==> src/rtl/mc_control_unit.sv <==
// rtl/mc_control_unit.sv - multicycle main control FSM (IF/ID/EXE/MEM/WB)
//
// Sequences each instruction through fetch, decode, execute, memory and
// write-back states. It drives the datapath write enables and mux selects,
// and sends ealuc straight to the ALU. It also handles the memory ready
// handshake and counts retired instructions.
//
// Ports:
//   clk, clrn             clock; synchronous active-low reset
//   op, func              IR[31:26] and IR[5:0]
//   zero                  ALU result == 0 (valid in EXE)
//   mem_rdy               memory has completed the current request
//   mem_req, wmem, iord   memory request, write strobe, address select
//   wir, wpc, wreg        IR, PC and register-file load enables
//   regdst, memtoreg      register-file destination and write-data selects
//   sext                  sign-extend (1) or zero-extend (0) imm16
//   alusrca, alusrcb      ALU operand selects
//   pcsrc                 PC source select
//   ealuc                 ALU operation
//   state                 current state code (IF=0 ID=1 EXE=2 MEM=3 WB=4)
//   illegal               one-cycle pulse in ID for an undecodable instruction
//   instret               retired-instruction count (wraps)

module mc_control_unit #(
    parameter int CNT_W = 32
) (
    input  logic             clk,
    input  logic             clrn,
    input  logic [5:0]       op,
    input  logic [5:0]       func,
    input  logic             zero,
    input  logic             mem_rdy,
    output logic             mem_req,
    output logic             wmem,
    output logic             iord,
    output logic             wir,
    output logic             wpc,
    output logic             wreg,
    output logic             regdst,
    output logic             memtoreg,
    output logic             sext,
    output logic             alusrca,
    output logic [1:0]       alusrcb,
    output logic [1:0]       pcsrc,
    output logic [3:0]       ealuc,
    output logic [2:0]       state,
    output logic             illegal,
    output logic [CNT_W-1:0] instret
);

    typedef enum logic [2:0] {
        S_IF  = 3'd0,
        S_ID  = 3'd1,
        S_EXE = 3'd2,
        S_MEM = 3'd3,
        S_WB  = 3'd4
    } state_t;

    localparam logic [5:0] OP_RTYPE = 6'b000000;
    localparam logic [5:0] OP_ADDI  = 6'b001000;
    localparam logic [5:0] OP_ANDI  = 6'b001100;
    localparam logic [5:0] OP_ORI   = 6'b001101;
    localparam logic [5:0] OP_XORI  = 6'b001110;
    localparam logic [5:0] OP_LW    = 6'b100011;
    localparam logic [5:0] OP_SW    = 6'b101011;
    localparam logic [5:0] OP_BEQ   = 6'b000100;
    localparam logic [5:0] OP_BNE   = 6'b000101;
    localparam logic [5:0] OP_J     = 6'b000010;

    localparam logic [3:0] ALU_ADD = 4'b0010;
    localparam logic [3:0] ALU_SUB = 4'b0110;
    localparam logic [3:0] ALU_AND = 4'b0000;
    localparam logic [3:0] ALU_OR  = 4'b0001;
    localparam logic [3:0] ALU_XOR = 4'b1001;

    state_t           state_q, state_d;
    logic [CNT_W-1:0] instret_q;
    logic             retire;

    // Instruction decode
    logic       is_r, is_imm, is_lw, is_sw, is_br, is_j, is_legal;
    logic       r_ok;
    logic [3:0] r_alu, i_alu;

    always_comb begin
        r_ok  = 1'b1;
        r_alu = ALU_ADD;
        case (func)
            6'b100000: r_alu = ALU_ADD;
            6'b100010: r_alu = ALU_SUB;
            6'b100100: r_alu = ALU_AND;
            6'b100101: r_alu = ALU_OR;
            6'b100110: r_alu = ALU_XOR;
            default:   r_ok  = 1'b0;
        endcase
    end

    always_comb begin
        i_alu = ALU_ADD;
        case (op)
            OP_ANDI: i_alu = ALU_AND;
            OP_ORI:  i_alu = ALU_OR;
            OP_XORI: i_alu = ALU_XOR;
            default: i_alu = ALU_ADD;
        endcase
    end

    assign is_r     = (op == OP_RTYPE) && r_ok;
    assign is_imm   = (op == OP_ADDI) || (op == OP_ANDI) || (op == OP_ORI) || (op == OP_XORI);
    assign is_lw    = (op == OP_LW);
    assign is_sw    = (op == OP_SW);
    assign is_br    = (op == OP_BEQ) || (op == OP_BNE);
    assign is_j     = (op == OP_J);
    assign is_legal = is_r || is_imm || is_lw || is_sw || is_br || is_j;

    // Outputs and next state
    always_comb begin
        mem_req  = 1'b0;
        wmem     = 1'b0;
        iord     = 1'b0;
        wir      = 1'b0;
        wpc      = 1'b0;
        wreg     = 1'b0;
        regdst   = 1'b0;
        memtoreg = 1'b0;
        sext     = 1'b0;
        alusrca  = 1'b0;
        alusrcb  = 2'b00;
        pcsrc    = 2'b00;
        ealuc    = ALU_ADD;
        illegal  = 1'b0;
        retire   = 1'b0;
        state_d  = state_q;

        case (state_q)
            S_IF: begin
                mem_req = 1'b1;
                alusrcb = 2'b01;
                if (mem_rdy) begin
                    wir     = 1'b1;
                    wpc     = 1'b1;
                    state_d = S_ID;
                end
            end
            S_ID: begin
                // Branch target precomputed into ALUOut while decoding
                alusrcb = 2'b11;
                sext    = 1'b1;
                if (is_j) begin
                    wpc     = 1'b1;
                    pcsrc   = 2'b11;
                    retire  = 1'b1;
                    state_d = S_IF;
                end else if (!is_legal) begin
                    illegal = 1'b1;
                    state_d = S_IF;
                end else begin
                    state_d = S_EXE;
                end
            end
            S_EXE: begin
                alusrca = 1'b1;
                if (is_r) begin
                    ealuc   = r_alu;
                    state_d = S_WB;
                end else if (is_imm) begin
                    alusrcb = 2'b10;
                    ealuc   = i_alu;
                    sext    = (op == OP_ADDI);
                    state_d = S_WB;
                end else if (is_lw || is_sw) begin
                    alusrcb = 2'b10;
                    sext    = 1'b1;
                    state_d = S_MEM;
                end else if (is_br) begin
                    ealuc   = ALU_SUB;
                    pcsrc   = 2'b01;
                    wpc     = (op == OP_BEQ) ? zero : ~zero;
                    retire  = 1'b1;
                    state_d = S_IF;
                end else begin
                    // Opcode changed under us; abandon the instruction
                    state_d = S_IF;
                end
            end
            S_MEM: begin
                mem_req = 1'b1;
                iord    = 1'b1;
                wmem    = is_sw;
                if (mem_rdy) begin
                    if (is_lw) begin
                        state_d = S_WB;
                    end else begin
                        retire  = is_sw;
                        state_d = S_IF;
                    end
                end
            end
            S_WB: begin
                wreg     = 1'b1;
                regdst   = is_r;
                memtoreg = is_lw;
                retire   = 1'b1;
                state_d  = S_IF;
            end
            default: state_d = S_IF;
        endcase

        // Reset must not leak any write or request to the datapath
        if (!clrn) begin
            wpc     = 1'b0;
            wir     = 1'b0;
            wreg    = 1'b0;
            wmem    = 1'b0;
            mem_req = 1'b0;
            illegal = 1'b0;
        end
    end

    always_ff @(posedge clk) begin
        if (!clrn) begin
            state_q   <= S_IF;
            instret_q <= '0;
        end else begin
            state_q <= state_d;
            if (retire) begin
                instret_q <= instret_q + CNT_W'(1);
            end
        end
    end

    assign state   = state_q;
    assign instret = instret_q;

endmodule

==> config.mk <==
export PLATFORM = ihp-sg13g2
export DESIGN_NAME = mc_control_unit
export DESIGN_NICKNAME = d
export VERILOG_FILES = /design/src/rtl/mc_control_unit.sv
export SDC_FILE = /design/constraint.sdc
export NUM_CORES = 1
export LEC_CHECK = 0
export BUFFER_PORTS_ARGS = -buffer_cell sg13g2_buf_2
export CAP_MARGIN = 10
export CORE_MARGIN = 22
export CORE_UTILIZATION = 45
export CTS_CLUSTER_SIZE = 8
export DETAILED_ROUTE_END_ITERATION = 7
export PLACE_DENSITY_LB_ADDON = 0.3
export SLEW_MARGIN = 20
export SYNTH_ARGS = -nofsm -noshare
export SYNTH_HDL_FRONTEND = slang
export SYNTH_SLANG_ARGS = --single-unit
==> constraint.sdc <==
create_clock -name clk -period 1.8 [get_ports clk]
set_input_delay 0.27 -clock clk [delete_from_list [all_inputs] [get_ports clk]]
set_output_delay 0.27 -clock clk [all_outputs]
set_load 0.01 [all_outputs]
==> reports/metrics.yaml, run 1 <==
drt_wl_total_mm: 10.2
hold_class: "in -> reg"
ir_drop_mv: 2.33
coreArea_sq_um: 9910
drt_pass1_iterations: 4
clk_pin_slew_worst_paths_ns: 0.04
slew_headroom_pct: 83.8
syn_to_final_growth_pct: 23.4
port_buffers: 69
slew_viol_final: 0
critPathMaxFanout: 8
grt_pass1_wl_mm: 16.0
yosysUniqueCellTypes: 31
r2r_start: "instret[12]"
fin_tns_setup_ns: 0
start_util_pct: 46.6
hpwl_mm: 8.15
crit_type: "reg -> out"
antenna_found_initial: 0
cts_sinks: 35
setup_viol: 0
cts_buffers: 9
worstMarginPinSlew_ns: 0.406
drive_gt1_share_pct: 19.0
fin_crit_sh_pct: 89.2
synth_seq_cells: 35
route.metal3.wl_mm: 4.31
die_w_um: 145
vias: 2570
cts_tree: "done"
start_kind: "register"
endpoint_kind: "output port"
routabilityCongestion: 0.567
status: "completed"
rsz0062_at_grt: "no"
via_per_inst: 5.67
synth_flop_cell: "dfrbpq_1"
cp-startpoint: "state[1]"
worst_hold_startpoint: "clrn"
finalClockSkew_ns: 0.00482
drv_fanout: 0
p_leak_nw: 281
wl_metal2_mm: 5.58
antenna_cells: 0
yosysSeqAreaShare_pct: 37.1
die_area_sq_um: 21100
placementRows: 26
grt_start_max_net_pins: 9
clk_path_buf_depth: 2
fillers: 591
wl_metal4_um: 272
cts_setup_buffers: 0
cap_viol_max_count: 0
nNetsFinal: 466
grt_usage_pct: 6.57
fin_crit_ns: 1.61
pre_cts_ws_ns: 0.171
remaining_drc_errors: 0
multi_input_comb_area_sq_um: 2660
boundaryPins: 70
post_cts_resized: 0
yosys_warnings: 1
nWellTaps: 0
syn_area_per_cell_sq_um: 14.1
placedCellCount: 439
worstPathRequired_ns: 1.53
seq_area_sq_um: 1710
htreeDepth: 3
cp.arrival_ns: 1.34
netlist_area_sq_um: 4620
cts_root_buffer: "buf_4"
netlist_instances: 327
antenna_left: 0
top_layer_used: "Metal4"
clk_latency_ns: 0.23
grt_pass1_vias: 2555
fin_cells: 453
first_iter_violations: 119
wl_per_cell_um: 22.4
max_freq_ghz: 0.623
hold_viol: 0
cellPowerDensity_nw_per_um2: 268
grt.overflow.total: 0
chipHeight_um: 145
fin_ws_ns: 0.194
hold_buffers: 0
[flip-flops by register name, indices dropped and copies added, names as in the netlist]
| register | cells |
|---|---|
| state | 3 |
| instret | 32 |
[synthesized netlist by cell type (2+ instances only)]
cell      count  area, sq um
dfrbpq_1     35         1710
nand4_1      20          218
a21o_1        2         25.4
xor2_1        3         43.5
nor2b_1       3         27.2
a21oi_2       2         29.0
mux2_1       31          562
nand2_1      15          109
nor4_1        8         87.1
nand3_1      18          163
nor2_1       47          341
a22oi_1       2         21.7
a21oi_1      37          336
inv_1        15         81.6
o21ai_1       8         72.6
and3_1        4         50.8
nand2b_1      3         27.2
nor3_1        6         54.4
a221oi_1      2         29.0
buf_2         3         27.2
and2_1       38          345
buf_1        15          109
and4_1        2         29.0
[critical path, cell delays in order, from the launching register on]
cell      delay, ns
dfrbpq_1       0.27
nor2b_2        0.22
nand2_2        0.11
inv_1          0.12
a21oi_2        0.08
inv_1          0.06
o21ai_1        0.06
o21ai_1        0.09
buf_2          0.10
[routing by layer]
layer | track usage [%] | vias up
Metal4 | 0.0654 | 0
Metal1 | - | 1388
Metal2 | 17.3 | 1127
Metal3 | 9.87 | 55
Metal5 | 0 | -
[cell usage in the layout, fill, tap and decap left out, drive strengths merged]
cell type | Yosys | routed
a21oi | 39 | 39
o21ai | 8 | 8
or4 | 1 | 1
mux2 | 31 | 31
nand3 | 18 | 18
a221oi | 2 | 2
buf | 19 | 106
or2 | 2 | 2
nand2b | 3 | 3
xor2 | 3 | 3
and4 | 2 | 2
nor2 | 47 | 47
nor2b | 4 | 4
and3 | 4 | 4
dfrbpq | 35 | 35
and2 | 38 | 38
tiehi | 1 | 35
a21o | 2 | 2
a22oi | 2 | 2
nand4 | 20 | 20
inv | 15 | 20
nand3b | 1 | 1
nand2 | 15 | 15
nor4 | 9 | 9
nor3 | 6 | 6
[worst paths after layout]
kind                                    end  slack [ns]  cells after the start
worst min-delay path               state[2]        0.24                      3
worst max-delay path                    wpc        0.19                      8
worst max register to register  instret[30]        0.24                      6
worst min register to register     state[0]        0.38                      1
[logic make-up after synthesis]
group | count (synthesis) | synth area share (%)
mux | 31 | 12.2
xor+xnor | 3 | 0.943
flops | 35 | 37.1
other cells | 1 | 0.157
simple gates | 170 | 33.2
buf+inv | 34 | 5.23
compound gates | 53 | 11.1
[layout make-up]
class | instances | share of cell area [%]
clock buffers | 9 | 2.29
inverters | 15 | 1.43
tie cells | 35 | 4.46
repair buffers | 97 | 14.6
flip-flops and latches | 35 | 30.1
multi-input cells | 257 | 46.6
clock inverters | 5 | 0.478
[per-stage QoR]
step                      power, mW  util, %  hold slack [ns]  instance area, sq um
after floorplan                1.12        -            0.355                  4860
after global placement         1.16     55.9            0.365                  5540
after detailed placement       1.16     55.9            0.370                  5540
after CTS                      1.54     57.5            0.226                  5690
after global routing           1.58     57.5            0.217                  5700
final                          1.53     57.5            0.235                  5700
[power by group]
part	switching (mW)	total [mW]	internal (mW)
logic	0.0628	0.0963	0.0334
registers	0.00185	1.05	1.05
clock network	0.187	0.379	0.191
No activity file was read; power rests on OpenSTA's default activity.
==> run 2: changes to the inputs <==
Settings changed: GPL_ROUTABILITY_DRIVEN set to 0, RECOVER_POWER set to 50, REMOVE_ABC_BUFFERS set to 1.
==> run 2 against run 1 <==
Utilization fell by 0.20 points. Global-route usage increased by 0.18 points. Routed wire length up 1.7%. Clock skew about the same. Worst setup slack got worse by 0.040 ns. Via count increased by 2.2%. First-iteration DRC count up 48%. Flip-flop and latch count is the same. Highest routed layer is now Metal5.
==> reports/metrics.yaml, run 2 (synthesis gave the netlist of run 1 again) <==
post_dp_cell_area_sq_um: 5570
die_w_um: 145
drt_pass1_iterations: 7
seq_area_sq_um: 1710
crit_type: "reg -> out"
fin_crit_ns: 1.65
power.total_mw: 1.53
boundaryPins: 70
final_common_cell: "buf_1"
cp_slowest_cell: "dfrbpq_1"
nWellTaps: 0
cts_buffers: 9
drv_fanout: 0
slew_headroom_pct: 84.9
p_leak_nw: 278
grt_pass1_vias: 2547
fin_crit_sh_pct: 91.4
cellPowerDensity_nw_per_um2: 269
grt.overflow.total: 0
port_buffers: 69
start_kind: "register"
drive_gt1_share_pct: 10.0
fillers: 601
path_depth: 8
grt_start_max_net_pins: 9
worst_hold_startpoint: "mem_rdy"
wl_per_cell_um: 22.5
clk_path_buf_depth: 2
worstMarginPinSlew_ns: 0.379
cap_viol_max_count: 0
timing.rr.end: "instret[16]"
first_iter_violations: 176
max_stage_delay_ns: 0.25
status: "completed"
finalClockSkew_ns: 0.00473
hold_class: "in -> reg"
worstPathRequired_ns: 1.53
start_util_pct: 46.6
ir_drop_mv: 2.12
hpwl_mm: 8.29
nNetsFinal: 472
cts_tree: "done"
antenna_left: 0
coreArea_sq_um: 9910
min_delay_path_depth: 2
crit_family: "simple AND/OR/NAND/NOR gates"
syn_to_final_growth_pct: 23.0
critPathMaxFanout: 8
max_freq_ghz: 0.608
fin_tns_setup_ns: 0
stdcell_area_sq_um: 5680
r2r_start: "state[1]"
cts_sinks: 35
worstRegToRegCells: 9
placementRows: 26
remaining_drc_errors: 0
antenna_found_initial: 0
grt_usage_pct: 6.75
cp.arrival_ns: 1.38
min_to: "state[0]"
clk_latency_ns: 0.22
die_area_sq_um: 21100
cp_cell_sequence: "nor2b_2 > nand2_1 > inv_1 > a21oi_2 > inv_1 > o21ai_1 > o21ai_1 > buf_2"
hold_viol: 0
antenna_cells: 0
grt_pass1_wl_mm: 16.4
vias: 2626
cts_root_buffer: "buf_4"
htreeDepth: 3
clk_pin_slew_worst_paths_ns: 0.04
cp-startpoint: "state[1]"
hold_buffers: 0
chipHeight_um: 145
layout_common_cells: "buf_1, nor2_1, and2_1"
multi_input_comb_area_sq_um: 2650
path_buf_inv: 3
largest_register_ffs: 32
via_per_inst: 5.72
drt_wl_total_mm: 10.3
slew_viol_final: 0
r2r_slack_ns: 0.18
endpoint_kind: "output port"
setup_viol: 0
==> run 2: what timing repair did <==
action,CTS,global route
setup endpoints to repair,0,1
hold endpoints to repair,0,0
setup buffers,0,3
gates resized for setup,0,0
==> run 2: final cells by class <==
class,count,share of cell area [%]
clock inverter,5,0.479
tie,35,4.47
timing repair buffer,103,14.4
multi-input combinational,257,46.7
clock buffer,9,2.30
sequential,35,30.2
inverter,15,1.44
==> run 2: how the worst max path moves through the flow <==
stage             endpoint  slack (ns)
2_1_floorplan   instret[1]        0.20
4_1_cts                wpc        0.06
3_5_place_dp   instret[18]        0.21
6_report               wpc        0.15
5_1_grt                wpc      -0.003
3_3_place_gp   instret[21]        0.24
==> run 2: stage by stage <==
step	worst slack [ns]	hold WS, ns	std cells	utilization (%)
detailed placement	0.207	0.370	442	56.3
finish	0.154	0.229	459	57.3
floorplan	0.196	0.355	342	-
global route	-0.00273	0.213	459	57.3
global placement	0.240	0.363	442	56.3
CTS	0.0585	0.213	456	57.9
==> run 2: layer usage <==
| layer | wire length, um | global-route usage (%) |
|---|---|---|
| Metal2 | 5980 | 18.4 |
| Metal4 | 293 | 0.0218 |
| Metal5 | 17 | 0 |
| Metal3 | 4040 | 9.67 |
==> run 2: power by group <==
part           total [mW]  internal [mW]  switching, mW
Clock               0.376          0.191          0.185
Combinational      0.0963         0.0329         0.0634
Sequential           1.05           1.05        0.00199
Total                1.53           1.28          0.250
==> run 3: changes to the inputs <==
Settings changed: MAX_ROUTING_LAYER set to Metal4, SKIP_CTS_REPAIR_TIMING set to 1.
==> run 3 against run 2 <==
Clock power is essentially flat. Flip-flop and latch count is the same. Die area is the same. Count of clock-buffer cells in the layout is the same. First-iteration DRC count grew 19%.
==> reports/metrics.yaml, run 3 (synthesis gave the netlist of run 1 again) <==
wl_metal2_mm: 5.96
start_kind: "register"
finalClockSkew_ns: 0.00443
power.total_mw: 1.53
multi_input_comb_area_sq_um: 2650
swShare_pct: 16.3
cp_cell_sequence: "nor2b_2 > nand2_1 > inv_1 > a21oi_2 > inv_1 > o21ai_1 > o21ai_1 > buf_2"
grt_start_max_net_pins: 9
max_stage_delay_ns: 0.25
r2r_slack_ns: 0.18
status: "completed"
max_freq_ghz: 0.610
p_sw_mw: 0.249
slew_viol_final: 0
crit_type: "reg -> out"
placementRows: 26
drv_fanout: 0
route.metal3.wl_mm: 4.11
setup_viol: 0
antenna_left: 0
fin_crit_sh_pct: 91.0
worstRegToRegCells: 9
final_common_cell: "buf_1"
cp_slowest_cell: "dfrbpq_1"
grt_pass1_wl_mm: 16.4
drt_wl_total_mm: 10.4
clk_latency_ns: 0.23
slew_headroom_pct: 84.8
vias: 2632
combinationalPowerShare_pct: 6.4
hold_class: "in -> reg"
wl_per_cell_um: 22.7
p_seq_share_pct: 69.1
start_util_pct: 46.6
rsz0062_at_grt: "no"
r2r_start: "state[1]"
wl_metal4_um: 334
cts_tree: "done"
fin_crit_ns: 1.64
nNetsFinal: 472
cts_root_buffer: "buf_4"
layout_common_cells: "buf_1, nor2_1, and2_1"
drt_pass1_iterations: 6
cts_sinks: 35
cts_buffers: 9
via_per_inst: 5.73
grt.overflow.total: 0
hpwl_mm: 8.29
holdWs_ns: 0.230
worst_hold_startpoint: "mem_rdy"
fillers: 601
die_w_um: 145
cap_viol_max_count: 0
fin_tns_setup_ns: 0
worstMarginPinSlew_ns: 0.382
remaining_drc_errors: 0
syn_to_final_growth_pct: 23.3
seq_area_sq_um: 1710
critPathMaxFanout: 8
cp.arrival_ns: 1.37
hold_viol: 0
largest_register_ffs: 32
drive_gt1_share_pct: 11.5
antenna_found_initial: 0
clk_path_buf_depth: 2
ir_drop_mv: 2.12
internal_power_mw: 1.28
timing.rr.end: "instret[11]"
min_to: "state[0]"
port_buffers: 69
min_delay_path_depth: 2
clk_pin_slew_worst_paths_ns: 0.04
htreeDepth: 3
nWellTaps: 0
worstPathRequired_ns: 1.53
boundaryPins: 70
power_frac_clock_pct: 24.6
endpoint_kind: "output port"
antenna_cells: 0
grt_pass1_vias: 2570
first_iter_violations: 209
chipHeight_um: 145
p_leak_nw: 277
cellPowerDensity_nw_per_um2: 268
grt_usage_pct: 9.38
die_area_sq_um: 21100
coreArea_sq_um: 9910
## run 3: cell count changes in the layout (fill, tap and decap cells not counted)
cell and change:
buf_2 +7, buf_1 -7
## run 3: cell type report
type	instances	area share [%]
tie cells	35	4.46
flip-flops and latches	35	30.1
multi-input cells	257	46.6
clock inverters	5	0.478
repair buffers	103	14.6
inverters	15	1.43
clock buffers	9	2.30
## run 3: per-layer routing
metal	vias to the layer above	GRT usage, %	part of all wire [%]
Metal5	-	-	0
Metal4	0	0.0218	3.2
Metal3	76	9.51	39
Metal2	1161	18.6	57
Metal1	1395	-	-
## run 3: power by group through the flow
stage	registers [mW]	clock network, mW	logic (mW)
3_3_place_gp	1.07	0	0.0926
3_5_place_dp	1.07	0	0.0959
5_1_grt	1.05	0.428	0.109
6_report	1.05	0.375	0.0971
4_1_cts	1.05	0.391	0.0961
2_1_floorplan	1.07	0	0.0478
## run 3: how the worst max path moves through the flow
| stage | start | end | cells after the start |
|---|---|---|---|
| after floorplan | state[2] | instret[1] | 5 |
| after global placement | op[2] | instret[21] | 8 |
| after detailed placement | op[2] | instret[18] | 8 |
| after CTS | state[1] | wpc | 8 |
| after global routing | state[1] | wpc | 8 |
| final | state[1] | wpc | 8 |
## run 3: stage by stage
stage,cells,instance area [sq um],utilization (%),setup WS [ns]
final,459,5690,57.4,0.162
after global routing,459,5690,57.4,0.000564
after CTS,456,5730,57.9,0.0585
after detailed placement,442,5570,56.3,0.207
after global placement,442,5570,56.3,0.240
after floorplan,342,4700,-,0.196
## run 3: worst max-delay path: cells and delay by family (launching register included)
family / cells / cell delay [ns]
buffers and inverters: 3 / 0.30
DFF: 1 / 0.25
AOI/OAI and AO/OA: 3 / 0.25
and+or+nand+nor: 2 / 0.35
